<file path="config.mk">
export PLATFORM = asap7
export DESIGN_NAME = register_file
export DESIGN_NICKNAME = d
export VERILOG_FILES = /design/src/rtl/register_file_pkg.sv /design/src/rtl/register_file.sv
export SDC_FILE = /design/constraint.sdc
export NUM_CORES = 2
export LEC_CHECK = 0
export BUFFER_PORTS_ARGS = -buffer_cell BUFx2_ASAP7_75t_R
export CORE_UTILIZATION = 50
export CORNER = TC
export DETAILED_ROUTE_END_ITERATION = 10
export PLACE_DENSITY = 0.68
export SLEW_MARGIN = 10
export SYNTH_ARGS = -nofsm -noshare
export SYNTH_HDL_FRONTEND = slang
export SYNTH_SLANG_ARGS = --single-unit
</file>
<file path="constraint.sdc">
# times in ps, capacitances in fF
create_clock -name clk -period 587 [get_ports clk]
set_input_delay 117.4 -clock clk [delete_from_list [all_inputs] [get_ports clk]]
set_output_delay 117.4 -clock clk [all_outputs]
set_load 0.5 [all_outputs]
</file>
<file path="src/rtl/register_file_pkg.sv">
// Shared sizing constants for the general-purpose register file.
package register_file_pkg;

   localparam int DATA_WIDTH = 32;
   localparam int ADDR_WIDTH = 5;
   localparam int NUM_REGS   = 32;
   localparam int ZERO_REG   = 0;

endpackage : register_file_pkg

</file>
<file path="src/rtl/register_file.sv">
// Two-read, one-write register file; register 0 is hard-wired to zero.
// Reads are combinational and reset clears every register on a clock edge.
module register_file
   import register_file_pkg::*;
#(
   parameter int DATA_WIDTH = register_file_pkg::DATA_WIDTH,
   parameter int ADDR_WIDTH = register_file_pkg::ADDR_WIDTH
) (
   input  logic                  clk,
   input  logic [ADDR_WIDTH-1:0] readReg1,
   input  logic [ADDR_WIDTH-1:0] readReg2,
   input  logic [ADDR_WIDTH-1:0] writeReg,
   input  logic [DATA_WIDTH-1:0] writeData,
   input  logic                  regWrite,
   input  logic                  rst_n,
   output logic [DATA_WIDTH-1:0] readData1,
   output logic [DATA_WIDTH-1:0] readData2
);

   localparam int Depth = 2 ** ADDR_WIDTH;
   localparam logic [ADDR_WIDTH-1:0] ZeroAddr = ADDR_WIDTH'(ZERO_REG);

   logic [DATA_WIDTH-1:0] regFile_r [Depth];
   logic [DATA_WIDTH-1:0] readData1_s;
   logic [DATA_WIDTH-1:0] readData2_s;
   logic                  writeEn_s;

   // Address 0 is never stored, so writes there are dropped here.
   assign writeEn_s = regWrite && (writeReg != ZeroAddr);

   // Storage update: synchronous reset wins over any write in the same cycle.
   always_ff @(posedge clk) begin
      if (!rst_n) begin
         for (int i = 0; i < Depth; i++) begin
            regFile_r[i] <= '0;
         end
      end else if (writeEn_s) begin
         regFile_r[writeReg] <= writeData;
      end else begin
         regFile_r[writeReg] <= regFile_r[writeReg];
      end
   end

   // Read port 1 mux, no bypass from the write port.
   always_comb begin
      readData1_s = '0;
      if (readReg1 == ZeroAddr) begin
         readData1_s = '0;
      end else begin
         readData1_s = regFile_r[readReg1];
      end
   end

   // Read port 2 mux, independent of port 1.
   always_comb begin
      readData2_s = '0;
      if (readReg2 == ZeroAddr) begin
         readData2_s = '0;
      end else begin
         readData2_s = regFile_r[readReg2];
      end
   end

   assign readData1 = readData1_s;
   assign readData2 = readData2_s;

endmodule : register_file

</file>
==> key figures <==
Clock tree
  – Inserted Clock Buffers: 56
  – Post-CTS Hold Fix Bufs: 0
  – Clock latency at the later pin of the worst-skew pair: 114 ps
  – H-tree lvl count: 2
  – Clock sink count: 992
  – CTS root buf: BUFx8
  – Post-cts resize count: 0
  – Reg clk slew, reported paths: 23 ps
  – Setup bufs post-CTS: 0
  – CTS tree: done
  – Clock tree buffer depth: 3

STA
  – Max Clk Rate: 1.69 GHz
  – Max_slew headroom: -21.6%
  – Number of hold violations in the final report: 0
  – Clock skew: 0 ps
  – Min cycle time layout: 592 ps
  – Final setup vio count: 3
  – Final period util: 101%
  – Worst setup slack after layout: -4.79 ps
  – Unrepaired setup endpoints after global routing: false
  – Worst slew pin tran: 389 ps
  – WHS: 52.4 ps
  – Pins Over Slew Limit: 68

Placed design
  – Gpl congestion: 0.624
  – # port buffers: 113
  – HPWL after DPL: 18400 um
  – Pre-CTS setup slack: 37.8 ps
  – Dpl cell area: 852 um2

GRT
  – Vias in the first global route: 60.0k
  – Grt ovf: 0
  – First-pass GRT wire length: 42000 um
  – Largest net degree at the start of global routing: 134
  – Overall routing resource usage: 18.7%

Job
  – MaxCap Viol Count: 0

Setup path
  – Crit Path Category: in -> out
  – Worst EP arrival: 474 ps
  – Crit-path max FO: 72
  – CP Launch Type: primary input
  – Worst Path Required: 470 ps
  – Crit end category: output pin

Logic synthesis
  – Ys flop type: DFFHQNx1
  – Synth Register Bits: 992
  – Cell Area, Synth: 863 um2
  – Synth Warn #: 1
  – Syn Area/Cell: 0.118 um2
  – Library cells used by synthesis: 32
  – Post-synth net total: 7346
  – Synth async-reset ratio: 0%
  – Sequential-to-total area share from yosys stat: 33.5%
  – Mapped Cells: 7296

Routing
  – Routed Antenna Nets: 0
  – WL per Instance: 4.24 um
  – Drt total wl: 31200 um
  – Drt via density: 10.1
  – Vias: 74.0k
  – Drt initial violations: 2563
  – Detailed Routing Iterations Pass 1: 8
  – DRC errors left: 0

Floorplan
  – Die width: 43.5 um
  – Die area: 1900 um2
  – Starting Density: 50.4%
  – Core ar.: 1710 um2
  – Die span in y: 43.5 um
  – Rows: 153
  – I/O pin cnt: 114

Power and ir drop
  – LEAKAGE: 824 nW
  – Pwr per Cell Area: 4890 nW/um2
  – VDD IR max: 3750 uV

Cells and area
  – Final layout net count: 6970
  – Share of layout cells above drive strength 1: 24.0%
  – Synthesis-to-finish area growth: 1.49%
  – N_diodes: 0
  – Top reg by flops: regFile_r
  – Largest regs: regFile_r (992)
  – Finished Core Util: 51.1%
  – Design Area, Final: 876 um2
  – Max reg flops: 992

Run status
  – Violated checks: max-slew violations, negative setup slack
  – Status: finished, violations left

Hold path
  – Min-Delay Path Class: in -> reg
-- layout make-up --
class / count / area (um2)
inverters: 687 / 30.4
well taps: 383 / 11.2
clock buffers: 89 / 22.9
fillers: 8700 / 838
multi-input cells: 4818 / 482
flip-flops and latches: 992 / 289
clock inverters: 10 / 1.14
repair buffers: 365 / 38.6
-- cell families after synthesis --
group	count (synthesis)	share of synthesized area (%)
AND/OR/NAND/NOR	2436	24.7
AO/OA/AOI/OAI	2382	31.2
buffers and inverters	1486	10.6
flip-flops	992	33.5
-- synth_stat cells, drive strengths merged (61+ instances only) --
cell type / number / area [um2]
NAND2: 675 / 59.1
AOI211: 73 / 12.8
AO21: 908 / 79.4
INV: 687 / 30.1
OR3: 666 / 58.3
OA211: 713 / 83.2
DFFHQN: 992 / 289
AO221: 61 / 8.89
OR2: 98 / 8.57
OAI21: 375 / 43.7
OA31: 78 / 17.1
BUF: 799 / 61.3
AND2: 223 / 19.5
AND3: 714 / 62.5
-- cells in the final DEF (no fill, tap or decap), types with 2 or more instances in the layout --
cell and n:
BUFx3 150, OAI22x1 56, OA33x2 6, OA222x2 5
AOI211x1 73, INVx3 8, OA31x2 78, NOR2x1 56
AOI221x1 6, INVx5 2, OR3x1 666, INVx2 2
OA22x2 9, BUFx24 6, AO32x1 23, BUFx10 24
AO31x2 13, AO221x1 61, BUFx2 114, INVx1 678
AND3x1 714, INVx4 5, OR4x1 3, OA211x2 713
BUFx6f 82, OA21x2 55, OR2x2 98, OAI21x1 375
BUFx4f 13, DFFHQNx1 992, BUFx16f 53, BUFx8 10
AND2x2 223, AO21x1 908, NAND2x1 674
-- worst max-delay path: stages --
cell and delay, ps:
BUFx8 31, BUFx12f 41, OA211x2 79, OR3x1 31
AO32x1 41, OA211x2 41, BUFx2 23
-- stage by stage --
stage	TNS, ps	cells	power [W]
2_1_floorplan	0	7296	0.00262
3_3_place_gp	0	7245	0.00275
3_5_place_dp	0	7245	0.00275
4_1_cts	0	7344	0.00425
5_1_grt	0	7344	0.00433
6_report	-5.69	7344	0.00428
-- final timing paths --
path	from	endpoint	slack, ps	cells after the start
min	writeData[12]	regFile_r[13][12]	52	2
max	readReg1[1]	readData1[30]	-5	7
min reg2reg	regFile_r[2][24]	regFile_r[2][24]	63	2
max reg2reg	regFile_r[7][2]	regFile_r[7][2]	451	3
-- where the power goes --
| group | switching (W) | internal, W |
|---|---|---|
| Sequential | 0.0000106 | 0.00202 |
| Combinational | 0.000401 | 0.000265 |
| Clock | 0.000761 | 0.000823 |
-- layer usage --
layer / vias up / wire length [um] / part of all wire [%] / track usage (%)
M1: 24600 / - / - / -
M3: 8029 / 15000 / 48 / 38.8
M6: 4 / 60 / 0.19 / 0.252
M5: 35 / 1590 / 5.1 / 5.69
M2: 40400 / 9100 / 29 / 39.9
M4: 877 / 5410 / 17 / 6.81
M7: - / 8 / 0.026 / 0.0349
Note: power is estimated with default switching activity, not from simulation.
